## config.mk

```make
export PLATFORM = asap7
export DESIGN_NAME = smul_acc_round
export DESIGN_NICKNAME = d
export VERILOG_FILES = /design/src/rtl/smul_acc_round.sv
export SDC_FILE = /design/constraint.sdc
export NUM_CORES = 1
export LEC_CHECK = 0
export BUFFER_PORTS_ARGS = -buffer_cell BUFx2_ASAP7_75t_R
export CAP_MARGIN = 20
export CORE_ASPECT_RATIO = 0.7
export CORE_MARGIN = 1
export CORE_UTILIZATION = 45
export CORNER = TC
export DETAILED_ROUTE_END_ITERATION = 10
export PLACE_DENSITY = 0.74
export SLEW_MARGIN = 10
export SYNTH_ARGS = -nofsm -noshare
export SYNTH_HDL_FRONTEND = slang
export SYNTH_SLANG_ARGS = --single-unit
```

## constraint.sdc

```tcl
# times in ps, capacitances in fF
create_clock -name clk -period 960 [get_ports clk]
set_clock_uncertainty 5 [all_clocks]
set_input_delay 192 -clock clk [delete_from_list [all_inputs] [get_ports clk]]
set_output_delay 192 -clock clk [all_outputs]
set_load 5 [all_outputs]
```

## src/rtl/smul_acc_round.sv

```systemverilog
`default_nettype none
// ============================================================================
// Module   : smul_acc_round
// Brief    : Accumulates groups of NTERMS signed products, then rounds
//            half-up, arithmetic-shifts right by SHIFT and saturates to
//            WIDTH_O bits. One result per group on a valid/ready output.
// Revision : 1.0 - initial release
// ============================================================================
module smul_acc_round #(
  parameter int WIDTH_P = 31,
  parameter int NTERMS  = 8,
  parameter int SHIFT   = 7,
  parameter int WIDTH_O = 16
) (
  input  logic               clk,
  input  logic               rst,
  input  logic               in_valid,
  output logic               in_ready,
  input  logic [WIDTH_P-1:0] in_prod,
  output logic               out_valid,
  input  logic               out_ready,
  output logic [WIDTH_O-1:0] out_data,
  output logic               out_sat
);

  // One guard bit above the worst-case group sum keeps the rounding add exact.
  localparam int WIDTH_ACC = WIDTH_P + $clog2(NTERMS) + 1;
  localparam int CNT_W     = $clog2(NTERMS);

  localparam logic [CNT_W-1:0] c_last = CNT_W'(NTERMS - 1);
  localparam logic [CNT_W-1:0] c_one  = CNT_W'(1);

  // Saturation bounds expressed at accumulator width for a signed compare.
  localparam logic signed [WIDTH_ACC-1:0] c_sat_max =
    {{(WIDTH_ACC - WIDTH_O + 1){1'b0}}, {(WIDTH_O - 1){1'b1}}};
  localparam logic signed [WIDTH_ACC-1:0] c_sat_min =
    {{(WIDTH_ACC - WIDTH_O + 1){1'b1}}, {(WIDTH_O - 1){1'b0}}};

  logic [CNT_W-1:0]            cnt_q, cnt_d;
  logic signed [WIDTH_ACC-1:0] acc_q, acc_d;
  logic                        out_valid_q, out_valid_d;
  logic [WIDTH_O-1:0]          out_data_q, out_data_d;
  logic                        out_sat_q, out_sat_d;

  logic                        w_last;
  logic                        w_in_fire;
  logic                        w_out_fire;
  logic signed [WIDTH_ACC-1:0] w_prod_ext;
  logic signed [WIDTH_ACC-1:0] w_sum;
  logic signed [WIDTH_ACC-1:0] w_r;

  assign w_last     = (cnt_q == c_last);
  // Only the final term must wait for the output slot to free up.
  assign in_ready   = !(w_last && out_valid_q && !out_ready);
  assign w_in_fire  = in_valid && in_ready;
  assign w_out_fire = out_valid_q && out_ready;

  assign w_prod_ext = {{(WIDTH_ACC - WIDTH_P){in_prod[WIDTH_P-1]}}, in_prod};
  assign w_sum      = acc_q + w_prod_ext;

  generate
    if (SHIFT > 0) begin : g_round
      localparam logic signed [WIDTH_ACC-1:0] c_half = WIDTH_ACC'(1) << (SHIFT - 1);
      logic signed [WIDTH_ACC-1:0] w_rnd;
      assign w_rnd = w_sum + c_half;
      assign w_r   = w_rnd >>> SHIFT;
    end else begin : g_noround
      assign w_r = w_sum;
    end
  endgenerate

  // Next-state: term counting, accumulation, result capture and handshake.
  always_comb begin
    cnt_d       = cnt_q;
    acc_d       = acc_q;
    out_valid_d = out_valid_q;
    out_data_d  = out_data_q;
    out_sat_d   = out_sat_q;

    if (w_out_fire) begin
      out_valid_d = 1'b0;
    end

    if (w_in_fire) begin
      if (w_last) begin
        cnt_d       = '0;
        out_valid_d = 1'b1;
        if (w_r > c_sat_max) begin
          out_data_d = {1'b0, {(WIDTH_O - 1){1'b1}}};
          out_sat_d  = 1'b1;
        end else if (w_r < c_sat_min) begin
          out_data_d = {1'b1, {(WIDTH_O - 1){1'b0}}};
          out_sat_d  = 1'b1;
        end else begin
          out_data_d = w_r[WIDTH_O-1:0];
          out_sat_d  = 1'b0;
        end
      end else begin
        cnt_d = cnt_q + c_one;
        acc_d = (cnt_q == '0) ? w_prod_ext : w_sum;
      end
    end
  end

  // State registers with asynchronous clear; a reset mid-group drops the partial sum.
  always_ff @(posedge clk or posedge rst) begin
    if (rst) begin
      cnt_q       <= '0;
      acc_q       <= '0;
      out_valid_q <= 1'b0;
      out_data_q  <= '0;
      out_sat_q   <= 1'b0;
    end else begin
      cnt_q       <= cnt_d;
      acc_q       <= acc_d;
      out_valid_q <= out_valid_d;
      out_data_q  <= out_data_d;
      out_sat_q   <= out_sat_d;
    end
  end

  assign out_valid = out_valid_q;
  assign out_data  = out_data_q;
  assign out_sat   = out_sat_q;

endmodule
`default_nettype wire

```

## asap7_excerpts/config.mk

```make
# Some lines of asap7/config.mk
# A value set with ?= is a default, which the design's own settings replace.
export DONT_USE_CELLS          = *x1p*_ASAP7* *xp*_ASAP7*
export DONT_USE_CELLS          += SDF* ICG*
export MIN_ROUTING_LAYER       ?= M2
export MIN_CLK_ROUTING_LAYER   ?= M4
export MAX_ROUTING_LAYER       ?= M7
```

## asap7_excerpts/tech.lef

```lef
# Some lines of asap7/lef/asap7_tech_1x_201209.lef
LAYER M1
  TYPE ROUTING ;
  DIRECTION VERTICAL ;
  PITCH 0.036 ;
  WIDTH 0.018 ;
END M1
LAYER M2
  TYPE ROUTING ;
  DIRECTION HORIZONTAL ;
  WIDTH 0.018 ;
  PITCH 0.045 0.036 ;
END M2
LAYER M3
  TYPE ROUTING ;
  DIRECTION VERTICAL ;
  PITCH 0.036 ;
  WIDTH 0.018 ;
END M3
LAYER M4
  TYPE ROUTING ;
  DIRECTION HORIZONTAL ;
  PITCH 0.048 ;
  WIDTH 0.024 ;
END M4
LAYER M5
  TYPE ROUTING ;
  DIRECTION VERTICAL ;
  PITCH 0.048 ;
  WIDTH 0.024 ;
END M5
LAYER M6
  TYPE ROUTING ;
  DIRECTION HORIZONTAL ;
  PITCH 0.064 ;
  WIDTH 0.032 ;
END M6
LAYER M7
  TYPE ROUTING ;
  DIRECTION VERTICAL ;
  PITCH 0.064 ;
  WIDTH 0.032 ;
  TYPE ROUTING ;
  DIRECTION VERTICAL ;
END M7
# Some lines of asap7/lef/asap7sc7p5t_28_R_1x_220121a.lef
SITE asap7sc7p5t
  CLASS CORE ;
  SIZE 0.054 BY 0.270 ;
END asap7sc7p5t
```

## asap7_excerpts/setRC.tcl

```tcl
# Some lines of asap7/setRC.tcl
# Resistance in kohm and capacitance in fF, per um of wire. Final timing uses extracted values instead.
set_layer_rc -layer M2 -resistance 4.62311E-02 -capacitance 1.84542E-01
set_layer_rc -layer M3 -resistance 3.63251E-02 -capacitance 1.53955E-01
set_layer_rc -layer M4 -resistance 2.03083E-02 -capacitance 1.89434E-01
set_layer_rc -layer M5 -resistance 1.93005E-02 -capacitance 1.71593E-01
set_layer_rc -layer M6 -resistance 1.18619E-02 -capacitance 1.76146E-01
set_layer_rc -layer M7 -resistance 1.25311E-02 -capacitance 1.47030E-01
set_wire_rc -signal -resistance 3.23151E-02 -capacitance 1.73323E-01
set_wire_rc -clock -resistance 5.13971E-02 -capacitance 1.44549E-01
```

## asap7_excerpts/cells.lib

```liberty
/* An excerpt, not the whole library; the values are those that the flow read. Cells: for some kinds
   of gate, the type with the most instances after synthesis of run 1. Some cells of the worst setup
   path after synthesis of run 1 are included. Delay tables are given for some arcs of that path,
   cut to the rows and columns near its slews and loads. Of an arc's conditions, only those that set
   its delay on the path are kept. Units and nominal conditions, the same in each file, are given
   once. Everything else is left out. */
/* asap7/lib/NLDM/asap7sc7p5t_AO_RVT_TT_nldm_211120.lib.gz */
library (asap7sc7p5t_AO_RVT_TT_nldm_211120) {
  delay_model : table_lookup;
  capacitive_load_unit (1,ff);
  leakage_power_unit : "1pW";
  time_unit : "1ps";
  voltage_unit : "1V";
  input_threshold_pct_fall : 50;
  input_threshold_pct_rise : 50;
  nom_temperature : 25;
  nom_voltage : 0.7;
  output_threshold_pct_fall : 50;
  output_threshold_pct_rise : 50;
  slew_lower_threshold_pct_fall : 10;
  slew_lower_threshold_pct_rise : 10;
  slew_upper_threshold_pct_fall : 90;
  slew_upper_threshold_pct_rise : 90;
  operating_conditions (PVT_0P7V_25C) {
    process : 1;
    temperature : 25;
    voltage : 0.7;
  }
  cell (AO21x1_ASAP7_75t_R) {
    area : 0.08748;
    leakage_power () {
      value : 121.333;
    }
    pin (Y) {
      direction : output;
      function : "(A1 * A2) + (B)";
    }
    pin (A1) {
      direction : input;
      capacitance : 0.556025;
      rise_capacitance : 0.556025;
      fall_capacitance : 0.547479;
    }
    pin (A2) {
      direction : input;
      capacitance : 0.57002;
      rise_capacitance : 0.57002;
      fall_capacitance : 0.56961;
    }
    pin (B) {
      direction : input;
      capacitance : 0.570737;
      rise_capacitance : 0.56451;
      fall_capacitance : 0.570737;
    }
  }
}
/* asap7/lib/NLDM/asap7sc7p5t_INVBUF_RVT_TT_nldm_220122.lib.gz */
library (asap7sc7p5t_INVBUF_RVT_TT_nldm_211120) {
  lu_table_template (delay_template_7x7_x1) {
    variable_1 : input_net_transition;
    variable_2 : total_output_net_capacitance;
  }
  cell (BUFx2_ASAP7_75t_R) {
    area : 0.0729;
    pin (Y) {
      direction : output;
      function : "A";
      timing () {
        related_pin : "A";
        timing_sense : positive_unate;
        timing_type : combinational;
        cell_fall (delay_template_7x7_x1) {
          index_1 ("10, 20");
          index_2 ("1.44, 2.88, 5.76");
          values ( \
            "20.1543, 23.2247, 28.4881", \
            "23.8343, 26.8191, 32.0155" \
          );
        }
      }
    }
    pin (A) {
      direction : input;
      capacitance : 0.534279;
      rise_capacitance : 0.534279;
      fall_capacitance : 0.53423;
    }
  }
  cell (INVx1_ASAP7_75t_R) {
    area : 0.04374;
    leakage_power () {
      value : 51.1588;
    }
    pin (Y) {
      direction : output;
      function : "!A";
      timing () {
        related_pin : "A";
        timing_sense : negative_unate;
        timing_type : combinational;
        cell_fall (delay_template_7x7_x1) {
          index_1 ("40, 80");
          index_2 ("1.44, 2.88");
          values ( \
            "17.8226, 24.5832", \
            "23.7179, 33.1966" \
          );
        }
      }
    }
    pin (A) {
      direction : input;
      capacitance : 0.619928;
      rise_capacitance : 0.619928;
      fall_capacitance : 0.619647;
    }
  }
}
/* asap7/lib/NLDM/asap7sc7p5t_OA_RVT_TT_nldm_211120.lib.gz */
library (asap7sc7p5t_OA_RVT_TT_nldm_211120) {
  lu_table_template (delay_template_7x7_x1) {
    variable_1 : input_net_transition;
    variable_2 : total_output_net_capacitance;
  }
  cell (OA31x2_ASAP7_75t_R) {
    area : 0.2187;
    pin (Y) {
      direction : output;
      function : "(A1 * B1) + (A2 * B1) + (A3 * B1)";
      timing () {
        related_pin : "A2";
        timing_sense : positive_unate;
        timing_type : combinational;
        cell_fall (delay_template_7x7_x1) {
          index_1 ("10, 20, 40");
          index_2 ("5.76, 11.52, 23.04");
          values ( \
            "34.4989, 44.6473, 63.7271", \
            "36.9496, 47.092, 66.1689", \
            "41.3343, 51.5151, 70.5757" \
          );
        }
      }
    }
    pin (A1) {
      direction : input;
      capacitance : 0.881756;
      rise_capacitance : 0.865563;
      fall_capacitance : 0.881756;
    }
    pin (A2) {
      direction : input;
      capacitance : 0.886317;
      rise_capacitance : 0.871746;
      fall_capacitance : 0.886317;
    }
    pin (A3) {
      direction : input;
      capacitance : 1.06364;
      rise_capacitance : 1.06364;
      fall_capacitance : 1.06217;
    }
    pin (B1) {
      direction : input;
      capacitance : 0.5018;
      rise_capacitance : 0.5018;
      fall_capacitance : 0.494049;
    }
  }
}
/* asap7/lib/NLDM/asap7sc7p5t_SIMPLE_RVT_TT_nldm_211120.lib.gz */
library (asap7sc7p5t_SIMPLE_RVT_TT_nldm_211120) {
  lu_table_template (delay_template_7x7_x1) {
    variable_1 : input_net_transition;
    variable_2 : total_output_net_capacitance;
  }
  cell (AND2x2_ASAP7_75t_R) {
    area : 0.08748;
    leakage_power () {
      value : 149.786;
    }
    pin (Y) {
      direction : output;
      function : "(A * B)";
    }
    pin (A) {
      direction : input;
      capacitance : 0.483326;
      rise_capacitance : 0.483326;
      fall_capacitance : 0.470103;
    }
    pin (B) {
      direction : input;
      capacitance : 0.526322;
      rise_capacitance : 0.526025;
      fall_capacitance : 0.526322;
    }
  }
  cell (AND5x1_ASAP7_75t_R) {
    area : 0.11664;
    pin (Y) {
      direction : output;
      function : "(A * B * C * D * E)";
      timing () {
        related_pin : "E";
        timing_sense : positive_unate;
        timing_type : combinational;
        cell_rise (delay_template_7x7_x1) {
          index_1 ("10, 20, 40, 80");
          index_2 ("5.76, 11.52");
          values ( \
            "61.6169, 85.1596", \
            "63.2084, 86.7433", \
            "65.7611, 89.3145", \
            "69.8445, 93.4479" \
          );
        }
      }
    }
    pin (A) {
      direction : input;
      capacitance : 0.515454;
      rise_capacitance : 0.513543;
      fall_capacitance : 0.515454;
    }
    pin (B) {
      direction : input;
      capacitance : 0.467662;
      rise_capacitance : 0.467662;
      fall_capacitance : 0.45698;
    }
    pin (C) {
      direction : input;
      capacitance : 0.466734;
      rise_capacitance : 0.466734;
      fall_capacitance : 0.454886;
    }
    pin (D) {
      direction : input;
      capacitance : 0.468173;
      rise_capacitance : 0.468173;
      fall_capacitance : 0.455267;
    }
    pin (E) {
      direction : input;
      capacitance : 0.505024;
      rise_capacitance : 0.505024;
      fall_capacitance : 0.491115;
    }
  }
  cell (XNOR2x2_ASAP7_75t_R) {
    area : 0.16038;
    leakage_power () {
      value : 236.537;
    }
    pin (Y) {
      direction : output;
      function : "(A * B) + (!A * !B)";
      timing () {
        related_pin : "B";
        timing_sense : negative_unate;
        timing_type : combinational;
        when : "!A";
        cell_fall (delay_template_7x7_x1) {
          index_1 ("20, 40");
          index_2 ("1.44, 2.88");
          values ( \
            "38.2382, 41.883", \
            "42.1618, 45.8018" \
          );
        }
      }
    }
    pin (A) {
      direction : input;
      capacitance : 0.972655;
      rise_capacitance : 0.968393;
      fall_capacitance : 0.972655;
    }
    pin (B) {
      direction : input;
      capacitance : 0.940348;
      rise_capacitance : 0.940348;
      fall_capacitance : 0.83577;
    }
  }
}
```

== Use of the excerpt's cells after synthesis of run 1 ==
{| class="wikitable"
|+ Instances and area
! cell !! number !! area of all instances (µm²)
|-
| INVx1 || 78 || 3.412
|-
| AND2x2 || 72 || 6.299
|-
| XNOR2x2 || 64 || 10.264
|-
| AO21x1 || 59 || 5.161
|-
| BUFx2 || 21 || 1.531
|-
| AND5x1 || 11 || 1.283
|-
| OA31x2 || 3 || 0.656
|-
| types not in the excerpt (39) || 468 || 68.759
|-
| total || 776 || 97.365
|}

== Worst setup path after synthesis of run 1, arc by arc ==
OpenSTA, ideal clock, no wires.

* Kind: input to register
* Input arrival: 192.0 ps

{| class="wikitable"
|+ Arc by arc
! cell !! pins !! transitions !! input slew (ps) !! fanout !! output load (fF) !! cell delay (ps)
|-
| AND2x2 || B->Y || fall->fall || 0.0 || 1 || 1.49 || 17.4
|-
| FAx1 || CI->CON || fall->rise || 10.2 || 4 || 2.67 || 35.7
|-
| INVx1 || A->Y || rise->fall || 65.4 || 2 || 1.51 || 22.0
|-
| MAJx2 || C->Y || fall->fall || 24.7 || 2 || 1.40 || 32.7
|-
| AO221x1 || A2->Y || fall->fall || 12.3 || 3 || 2.03 || 37.3
|-
| AND2x2 || B->Y || fall->fall || 20.8 || 6 || 3.77 || 29.4
|-
| AO221x1 || B2->Y || fall->fall || 17.5 || 1 || 0.53 || 30.0
|-
| BUFx2 || A->Y || fall->fall || 11.0 || 6 || 4.65 || 26.8
|-
| AO21x1 || A1->Y || fall->fall || 20.0 || 5 || 5.02 || 40.0
|-
| XOR2x2 || A->Y || fall->rise || 37.5 || 5 || 3.10 || 45.9
|-
| AND5x1 || E->Y || rise->rise || 20.1 || 3 || 1.88 || 47.4
|-
| AND5x1 || C->Y || rise->rise || 26.5 || 3 || 2.50 || 49.9
|-
| XNOR2x2 || B->Y || rise->fall || 31.7 || 1 || 0.51 || 38.2
|-
| OR5x1 || E->Y || fall->fall || 8.9 || 1 || 0.89 || 47.3
|-
| OA31x2 || A2->Y || fall->fall || 17.4 || 7 || 7.96 || 40.2
|-
| BUFx12f || A->Y || fall->fall || 34.4 || 10 || 9.79 || 27.6
|-
| OAI22x1 || B1->Y || fall->rise || 11.9 || 1 || 0.52 || 13.2
|-
| OR2x2 || B->Y || rise->rise || 24.2 || 1 || 0.56 || 22.1
|}

* Data arrival time: 794.9 ps
* Data required time: 936.4 ps
* Setup slack: 141.5 ps

==> summary.md, run 1 <==
| Metric | Value |
|---|---|
| Status | completed |
| TritonCTS Buffers | 5 |
| Setup-failing EPs final | 0 |
| Worst setup SP type | input port |
| # rows | 45 |
| H-tree levels | 2 |
| FMAX | 1240 MHz |
| Class of the worst hold path | reg -> reg |
| Final nets | 906 |
| Arr. time, crit path | around 850 ps |
| Total GRT Usage | 0.0970 |
| Fraction of layout cells with a size suffix above 1 | 0.385 |
| Largest net degree at the start of global routing | 57 |
| First DRT Iteration DRCs | between 150 and 200 |
| Final Max Slew Viols | 0 |
| Setup crit end kind | flip-flop |
| Worst Reg2Reg Path Length in Cells | 17 |
| Reg-to-reg startpoint | acc_q[0] |
| Synth area leaders | DFFASRHQNx1, XNOR2x2, AND2x2 |
| Hold_buf cts | 0 |
| CTS root buffer | BUFx4 |
| GP Congestion | just over 0.6 |
| Power Dens Cells | 8600 mW/mm² |
| Port Buf Inserts | 53 |
| Clk sink count | 56 |
| Post-cts sizing count | 0 |
| Area leader, netlist | DFFASRHQNx1 |
| Avg WL per Cell | between 2 and 2.5 µm |
| Max-Cap Viols | 0 |
| Initial cell density of the core | 0.457 |
| Post-CTS setup buffers | 0 |
| Filler cells | approximately 1100 |
| RSZ-0062 raised after global routing | no |
| Worst Hold Launch | acc_q[2] |
| Slew HR | 0.428 |
| Worst Path Max Fanout | 16 |
| Worst setup path endpoint | out_data[2] |
| Least-Margin Pin Slew | 183 ps |
| I/O pins | 54 |
| Die X | 19.6 µm |
| Die area | 280 µm² |
| #FFs+latches synth | 56 |
| Final Hold Viols | 0 |
| Setup tns final | 0 ps |
| DP HPWL | roughly 1800 µm |
| Crit. Startpoint | in_prod[0] |
| DR vias/cell | slightly above 8 |
| Flop-to-flop setup slack | ~220 ps |
| M4 wire length | approximately 310 µm |
| Ys async rst share | 1.00 |
| First-pass GRT wire length | 3530 µm |
| Most frequent cells in the layout | INVx1, AND2x2, XNOR2x2 |
| Max Root-Sink Buffers | 2 |
| Worst-skew pair later-pin latency | around 64 ps |
| Commonest non-fill, non-tap cell in the layout | INVx1 |
| Complex-gate fraction of the synthesized area | 0.314 |
| Max VDD drop | ~0.0021 V |
| Vias in the first global route | around 6700 |
| R2R Path End | out_data[2] |
| Tmin final | 809 ps |
| Distinct cell type count after synthesis | 46 |
| DR vias | between 7000 and 8000 |
| Post-DRT Antenna Nets | 0 |
| CP Class | in -> reg |
| Syn_area_per_cell | 0.125 µm² |
| N_diodes | 0 |
| Wl on M2 | 1020 µm |
| DP Cell Count | 953 |
| Simple-gate share of the synthesized area | 0.253 |
| WL M3 | about 900 µm |
| Uppermost layer routed | M5 |
| Req. time, crit path | 1003 ps |
| Fin crit share | 0.843 |
| Layout area overhead | 8.16% |
| Final Non-Filler Cells | between 900 and 1000 |
| Top-area cell type share of the netlist area | 0.218 |
| Xor and xnor area share after synthesis | 0.144 |
| Static Leak | 0.0714 µW |
| Post-synthesis adder-cell area fraction | 0.0129 |
| DRT Wirelength | ~2300 µm |
| Mapped Area | just under 100 µm² |
| Sequential fraction of the synthesis area | 0.218 |
| Prevailing post-synth register cell | DFFASRHQNx1 |
| First-pass DRT Iterations | 4 |
| CTS tree | done |
| Yosys warns | 1 |
| Gr ovfl total | 0 |
| Post-Syn Instances | ~780 |
| Chip Height | 14.3 µm |
| Core box area | ~210 µm² |
| Reg clk slew, reported paths | 33 ps |
| DRC viols | 0 |
| Main combinational cell family by area after synthesis | compound AO/OA/AOI/OAI gates |
-- cell type report --
class,count,area [µm²],share of cell area
flip-flops and latches,56,21.2,0.202
well taps,90,2.62,0.0249
multi-input cells,615,70.5,0.670
repair buffers,57,4.21,0.0400
inverters,79,3.48,0.0331
clock inverters,2,0.190,0.00180
tie cells,56,2.45,0.0233
clock buffers,6,0.583,0.00554
-- synth_stat cells, types with 6 or more instances --
cell type	n
AND2x2	72
AND3x1	25
AND4x1	11
AND5x1	11
AO21x1	59
AO221x1	11
AO22x1	35
AO32x1	15
AOI21x1	27
BUFx2	21
DFFASRHQNx1	56
INVx1	78
MAJx2	8
NAND2x1	44
NOR2x1	16
OA211x2	40
OA21x2	16
OAI21x1	12
OAI22x1	16
OR2x2	30
OR3x1	34
OR4x1	6
OR5x1	6
XNOR2x2	64
XOR2x2	19
-- through the flow --
| stage | setup WS (ps) | hold slack [ps] | total power [µW] | area, µm² | utilization |
|---|---|---|---|---|---|
| detailed placement | 86.9 | 52.5 | 866 | 105 | 0.490 |
| floorplan | 141 | 50.0 | 778 | 99.8 | - |
| finish | 151 | 50.3 | 906 | 105 | 0.494 |
| CTS | 154 | 50.8 | 902 | 105 | 0.494 |
| global route | 133 | 53.2 | 941 | 105 | 0.494 |
| global placement | 94.4 | 52.0 | 862 | 105 | 0.490 |
-- kinds of logic after synthesis --
group,count (synthesis)
xor+xnor,87
buf+inv,104
fa+ha+maj,9
other cells,1
compound gates,253
flops,56
simple gates,266
-- layer usage --
metal | vias to the layer above | global-route usage
M1 | 2928 | -
M2 | 4431 | 0.285
M3 | 572 | 0.155
M4 | 34 | 0.0249
M5 | 0 | 0.0116
M6 | 0 | 0
M7 | - | 0
-- flip-flops by register name, indices dropped and copies added, names as in the netlist --
register	count
acc_q	35
cnt_q	3
out_data	16
out_sat	1
out_valid	1
-- power by group --
group | switching (µW) | total (µW) | internal [µW]
clock network | 24.4 | 36.2 | 11.8
registers | 36.8 | 158 | 121
logic | 363 | 711 | 349
-- critical path, stage by stage --
cell and delay (ps):
BUFx2 21, AND2x2 24, FAx1 39, INVx1 24
MAJx2 34, AO221x1 40, AND2x2 32, AO221x1 51
AO21x1 48, XOR2x2 49, AND5x1 49, AND5x1 52
XNOR2x2 39, OR5x1 48, OA31x2 54, OAI22x1 24
OR2x2 25
-- worst min-delay path by stage --
stage | to | slack, ps | cells after the start
final | acc_q[2] | 50 | 1
after global routing | acc_q[2] | 53 | 1
after CTS | acc_q[2] | 51 | 1
after detailed placement | acc_q[2] | 52 | 1
after global placement | acc_q[2] | 52 | 1
after floorplan | acc_q[2] | 50 | 1
Power figures use the tool's default switching activity.
==> inputs of run 2 (changes only) <==
PLACE_DENSITY = 0.77   (was 0.74)
clock period = 650 ps   (was 960 ps; I/O delays follow)
==> run 2 against run 1 <==
Against the previous run: the run now ends with setup timing unresolved; setup slack worse by 170 ps; sequential share of layout area shrank 3.1 points; via count grew 9.4%; routed wire length rose by 8.8%; sequential cell count unchanged; worst hold slack improved by 0.42 ps; critical endpoint unchanged.
==> summary.md, run 2 (same netlist as run 1, synthesis figures left out) <==
| Metric | Value |
|---|---|
| Tot Pwr | 1640 µW (was 906 µW) |
| Commonest non-fill, non-tap cell in the layout | BUFx3 (was INVx1) |
| Port Buf Inserts | 53 (unchanged) |
| Flop-to-flop setup slack | -12 ps (was 222 ps) |
| Tmin final | about 670 ps |
| Core box area | 213 µm² (unchanged) |
| GP Congestion | 0.636 (was 0.606) |
| Req. time, crit path | 695 ps (was 1003 ps) |
| I/O pins | 54 (unchanged) |
| Worst Reg2Reg Path Length in Cells | 20 (was 17) |
| Critical path's top delay family | simple AND/OR/NAND/NOR gates (unchanged) |
| Avg WL per Cell | 2.15 µm (was 2.36 µm) |
| Reg clk slew, reported paths | 34 ps (was 33 ps) |
| Crit path cell chain | BUFx12f > AND2x4 > FAx1 > INVx1 > MAJx2 > AO221x1 > AND2x4 > AO221x2 > AO21x2 > BUFx3 > XOR2x2 > AND5x2 > BUFx3 > NAND3x1 > XNOR2x2 > OR5x1 > OA31x2 > BUFx6f > OAI22x1 > OR2x2 (was BUFx2 > AND2x2 > FAx1 > INVx1 > MAJx2 > AO221x1 > AND2x2 > AO221x1 > AO21x1 > XOR2x2 > AND5x1 > AND5x1 > XNOR2x2 > OR5x1 > OA31x2 > OAI22x1 > OR2x2) |
| Fin crit share | 1.02 |
| Least-Margin Pin Slew | 265 ps (was 183 ps) |
| Clk sink count | 56 (unchanged) |
| DP HPWL | 1930 µm (was 1770 µm) |
| Post-DRT Antenna Nets | 0 (unchanged) |
| Max Root-Sink Buffers | 2 (unchanged) |
| Most frequent cells in the layout | BUFx3, INVx1, AND2x2 (was INVx1, AND2x2, XNOR2x2) |
| Status | finished, violations left (was completed) |
| Class of the worst hold path | reg -> reg (unchanged) |
| TritonCTS Buffers | 5 (unchanged) |
| DR vias/cell | 7.58 (was 8.29) |
| DRC viols | 0 (unchanged) |
| DR vias | 8716 (was 7965) |
| Initial cell density of the core | 0.457 (unchanged) |
| First-pass DRT Iterations | 4 (unchanged) |
| Setup crit end kind | flip-flop (unchanged) |
| First DRT Iteration DRCs | 241 (was 197) |
| Failing checks | setup timing |
| Total GRT Usage | 0.104 (was 0.0970) |
| Final Hold Viols | 0 (unchanged) |
| CP peak stage delay | 48 ps (was 54 ps) |
| FMAX | 1500 MHz |
| Slew HR | 0.172 (was 0.428) |
| Final nets | 1095 (was 906) |
| Pre-CTS setup slack | -99.9 ps (was 86.9 ps) |
| Largest register FFs | 35 (unchanged) |
| Max VDD drop | 0.00322 V (was 0.00209 V) |
| CTS root buffer | BUFx4 (unchanged) |
| Layout area overhead | 27.5% (was 8.16%) |
| Hold_buf cts | 0 (unchanged) |
| WP buf/inv | 5 (was 2) |
| Static Leak | 0.0981 µW (was 0.0714 µW) |
| CP Class | in -> reg (unchanged) |
| Vias in the first global route | 7684 (was 6699) |
| Die area | 280 µm² (unchanged) |
| Setup-failing EPs final | 16 (was 0) |
| DRT Wirelength | 2470 µm (was 2270 µm) |
| Gr ovfl total | 0 (unchanged) |
| R2R Path End | out_data[2] (unchanged) |
| H-tree levels | 2 (unchanged) |
| Reg-to-reg startpoint | acc_q[0] (unchanged) |
| First-pass GRT wire length | 3820 µm (was 3530 µm) |
| Power Dens Cells | 13200 mW/mm² (was 8600 mW/mm²) |
| Worst-skew pair later-pin latency | 66 ps (was 64 ps) |
| Hold path depth | 1 (unchanged) |
| Chip Height | 14.3 µm (unchanged) |
| Max-Cap Viols | 0 (unchanged) |
| Crit. Startpoint | in_prod[0] (unchanged) |
| Final Max Slew Viols | 0 (unchanged) |
| Arr. time, crit path | 710 ps (was 852 ps) |
| Filler cells | 1085 (was 1148) |
| Largest net degree at the start of global routing | 57 (unchanged) |
| # rows | 45 (unchanged) |
| N_diodes | 0 (unchanged) |
| CP max stage cell | AND5x2 (was OA31x2) |
| Fraction of layout cells with a size suffix above 1 | 0.502 (was 0.385) |
| CTS tree | done (unchanged) |
| Hold EP | acc_q[2] (unchanged) |
| Final Worst Setup Slack | -15.2 ps (was 151 ps) |
| Reg with most FFs | acc_q (unchanged) |
| Die X | 19.6 µm (unchanged) |
| Worst setup SP type | input port (unchanged) |
| Worst Path Max Fanout | 7 (was 16) |
| Worst Hold Launch | acc_q[2] (unchanged) |
| RSZ-0062 raised after global routing | yes (was no) |
-- run 2: how the worst max path moves through the flow --
| stage | end | cells past startpoint |
|---|---|---|
| global route | out_data[8] | 20 |
| floorplan | out_data[7] | 17 |
| finish | out_data[2] | 20 |
| CTS | out_data[2] | 18 |
| detailed placement | out_data[7] | 17 |
| global placement | out_data[7] | 17 |
-- run 2: stage by stage --
step	cells	util	hold WS (ps)	instance area (µm²)	setup TNS, ps
floorplan	831	-	50.0	100	-1141
global route	1150	0.582	52.6	124	-387
detailed placement	1122	0.564	51.8	120	-1542
global placement	1122	0.564	51.9	120	-1441
CTS	1148	0.579	50.7	124	-8.92
finish	1150	0.582	50.7	124	-194
-- run 2: area by class of cell --
cell class                 instances  area, µm²  area share
clock buffer                       5      0.510     0.00411
clock inverter                     3      0.525     0.00423
inverter                          79       3.50      0.0282
multi-input combinational        616       71.7       0.578
sequential                        56       21.2       0.171
tap                               90       2.62      0.0211
tie                               56       2.45      0.0197
timing repair buffer             245       21.5       0.174
-- run 2: power breakdown --
part | internal (µW) | leakage (µW) | switching, µW
combinational | 740 | 0.0870 | 607
sequential | 179 | 0.0101 | 54.7
clock | 17.2 | 0.000995 | 38.2
total | 936 | 0.0981 | 700
-- run 2: repair_timing --
action	in CTS	in global routing
resized for setup	11	5
cloned	1	0
setup buffers	17	3
setup endpoints to repair	16	16
pin swaps	26	30
-- run 2: layer usage --
metal / GRT usage / vias up / wire length (µm)
M1: - / 3309 / -
M2: 0.289 / 4708 / 1020
M3: 0.179 / 661 / 1040
M4: 0.0304 / 32 / 381
M5: 0.0111 / 4 / 27
M6: 0 / 2 / 0
M7: 0 / - / 0
==> inputs of run 3 (changes only) <==
CELL_PAD_IN_SITES_DETAIL_PLACEMENT = 2   (was default)
CELL_PAD_IN_SITES_GLOBAL_PLACEMENT = 2   (was default)
CORE_UTILIZATION = 37   (was 45)
PLACE_DENSITY = 0.9   (was 0.77)
==> run 3 against run 2 <==
Against the previous run: the run still ends with setup timing unresolved; setup slack got worse by 9.0 ps; non-clock buffer count rose by 6; routed wire length rose by 32%; combinational power rose by 4%; die area rose by 19%; sequential cell count did not move; design area rose by 0.48%; critical endpoint is now out_data[5]; largest cell class unchanged; largest power group unchanged.
==> summary.md, run 3 (same netlist as run 1, synthesis figures left out) <==
| Metric | Value |
|---|---|
| Status | finished, violations left (unchanged) |
| Failing checks | setup timing (unchanged) |
| M4 wire length | 277 µm (was 381 µm) |
| Power Dens Cells | 13600 mW/mm² (was 13200 mW/mm²) |
| Tmin final | 674 ps (was 665 ps) |
| Die area | 333 µm² (was 280 µm²) |
| Switching power share of the total | 0.442 (was 0.428) |
| Fin util | 0.488 (was 0.582) |
| Worst-skew pair later-pin latency | 67 ps (was 66 ps) |
| Class of the worst hold path | reg -> reg (unchanged) |
| Least-Margin Pin Slew | 190 ps (was 265 ps) |
| Layout area overhead | 28.1% (was 27.5%) |
| Switching pwr | 748 µW (was 700 µW) |
| Max Root-Sink Buffers | 2 (unchanged) |
| Filler cells | 1759 (was 1085) |
| Commonest non-fill, non-tap cell in the layout | BUFx3 (unchanged) |
| Fin crit share | 1.04 (was 1.02) |
| RSZ-0062 raised after global routing | yes (unchanged) |
| First-pass DRT Iterations | 4 (unchanged) |
| N_diodes | 0 (unchanged) |
| Worst setup SP type | flip-flop (was input port) |
| Chip Height | 15.6 µm (was 14.3 µm) |
| Final Worst Setup Slack | -24.2 ps (was -15.2 ps) |
| Clock share of power | 0.034 (about the same) |
| Combinational share of power | 0.826 (was 0.823) |
| Final Hold Viols | 0 (unchanged) |
| Gr ovfl total | 0 (unchanged) |
| WL M3 | 1620 µm (was 1040 µm) |
| CTS root buffer | BUFx4 (unchanged) |
| Avg WL per Cell | 2.80 µm (was 2.15 µm) |
| DP HPWL | 2600 µm (was 1930 µm) |
| Core box area | 256 µm² (was 213 µm²) |
| P_int | 945 µW (was 936 µW) |
| Initial cell density of the core | 0.381 (was 0.457) |
| Final nets | 1101 (was 1095) |
| Fraction of layout cells with a size suffix above 1 | 0.507 (was 0.502) |
| Req. time, crit path | 696 ps (was 695 ps) |
| WHS | 51.4 ps (was 50.7 ps) |
| TritonCTS Buffers | 5 (unchanged) |
| CP Class | reg -> reg (was in -> reg) |
| Tot Pwr | 1690 µW (was 1640 µW) |
| Slew HR | 0.407 (was 0.172) |
| Uppermost layer routed | M5 |
| Setup crit end kind | flip-flop (unchanged) |
| # rows | 49 (was 45) |
| Most frequent cells in the layout | BUFx3, INVx1, AND2x2 (unchanged) |
| First-pass GRT wire length | 4890 µm (was 3820 µm) |
| DR vias/cell | 7.85 (was 7.58) |
| GP Congestion | 0.621 (was 0.636) |
| Setup-failing EPs final | 16 (unchanged) |
| Reg clk slew, reported paths | 37 ps (was 34 ps) |
| Max-Cap Viols | 0 (unchanged) |
| Post-DRT Antenna Nets | 0 (unchanged) |
| CTS tree | done (unchanged) |
| Largest net degree at the start of global routing | 57 (unchanged) |
| Max VDD drop | 0.00278 V (was 0.00322 V) |
| Vias in the first global route | 8756 (was 7684) |
| Hold_buf cts | 0 (unchanged) |
| DRT Wirelength | 3260 µm (was 2470 µm) |
| H-tree levels | 2 (unchanged) |
| Arr. time, crit path | 720 ps (was 710 ps) |
| Wl on M2 | 1320 µm (was 1020 µm) |
| I/O pins | 54 (unchanged) |
| DR vias | 9136 (was 8716) |
| DRC viols | 0 (unchanged) |
| Final Non-Filler Cells | 1164 (was 1150) |
| Finished Cell Area | 125 µm² (was 124 µm²) |
| Reg power frac | 0.140 (was 0.143) |
| DP Area | 121 µm² (was 120 µm²) |
| Worst Path Max Fanout | 6 (was 7) |
| Die X | 21.4 µm (was 19.6 µm) |
| Total GRT Usage | 0.116 (was 0.104) |
| First DRT Iteration DRCs | 171 (was 241) |
| Port Buf Inserts | 53 (unchanged) |
| Final Max Slew Viols | 0 (unchanged) |
| Largest register FFs | 35 (unchanged) |
| Reg with most FFs | acc_q (unchanged) |
| FMAX | 1480 MHz (was 1500 MHz) |
| DP Cell Count | 1141 (was 1122) |
| Clk sink count | 56 (unchanged) |
| Static Leak | 0.0986 µW (was 0.0981 µW) |
run 3: worst max-delay path, cell delays in order (launching register included):
cell and delay (ps):
DFFASRHQNx1 66, INVx2 15, AND2x4 23, FAx1 26
INVx1 20, MAJx2 32, AO221x1 43, AND2x4 29
AO221x2 46, AO21x2 36, BUFx6f 20, XNOR2x2 28
OR3x1 30, OR5x1 56, OR5x1 47, AO21x1 26
OA31x2 36, BUFx6f 25, OAI22x1 16, OR2x2 26
run 3: stage by stage:
stage	setup TNS [ps]	setup WS, ps
2_1_floorplan	-1141	-82.2
3_3_place_gp	-1446	-94.8
3_5_place_dp	-1675	-109
4_1_cts	-152	-12.7
5_1_grt	-579	-41.1
6_report	-321	-24.2
run 3: cell type report:
| class | count | area, µm² | share of cell area |
|---|---|---|---|
| Multi-Input combinational cell | 616 | 71.7 | 0.575 |
| Clock buffer | 5 | 0.510 | 0.00409 |
| Clock inverter | 3 | 0.539 | 0.00433 |
| Tap cell | 98 | 2.86 | 0.0229 |
| Timing Repair Buffer | 251 | 21.9 | 0.176 |
| Tie cell | 56 | 2.45 | 0.0196 |
| Sequential cell | 56 | 21.2 | 0.170 |
| Inverter | 79 | 3.50 | 0.0281 |
run 3: final timing paths:
| path | startpoint | end | slack (ps) | cells after the start |
|---|---|---|---|---|
| max | acc_q[0] | out_data[5] | -24 | 19 |
| max in group asynchronous | rst | acc_q[0] | 488 | 3 |
| min reg2reg | acc_q[2] | acc_q[2] | 51 | 1 |
| min | acc_q[2] | acc_q[2] | 51 | 1 |
| min in group asynchronous | rst | acc_q[34] | 105 | 3 |
| max reg2reg | acc_q[0] | out_data[5] | -24 | 19 |
run 3: per-layer routing:
layer,track usage,vias up
M7,0,-
M6,0,0
M5,0.0142,0
M4,0.0304,37
M3,0.241,494
M2,0.276,5286
M1,-,3319
run 3: what timing repair did:
| action | CTS | global route |
|---|---|---|
| setup buffers | 11 | 2 |
| gates cloned | 2 | 0 |
| resized for setup | 14 | 3 |
| setup endpoints to repair | 16 | 16 |
| pin swaps | 26 | 7 |
run 3: power groups by stage:
stage	clock network, µW	logic [µW]	registers [µW]
4_1_cts	58.0	1380	236
5_1_grt	61.0	1450	241
3_5_place_dp	0	1350	239
2_1_floorplan	0	925	230
6_report	57.6	1400	236
3_3_place_gp	0	1310	237
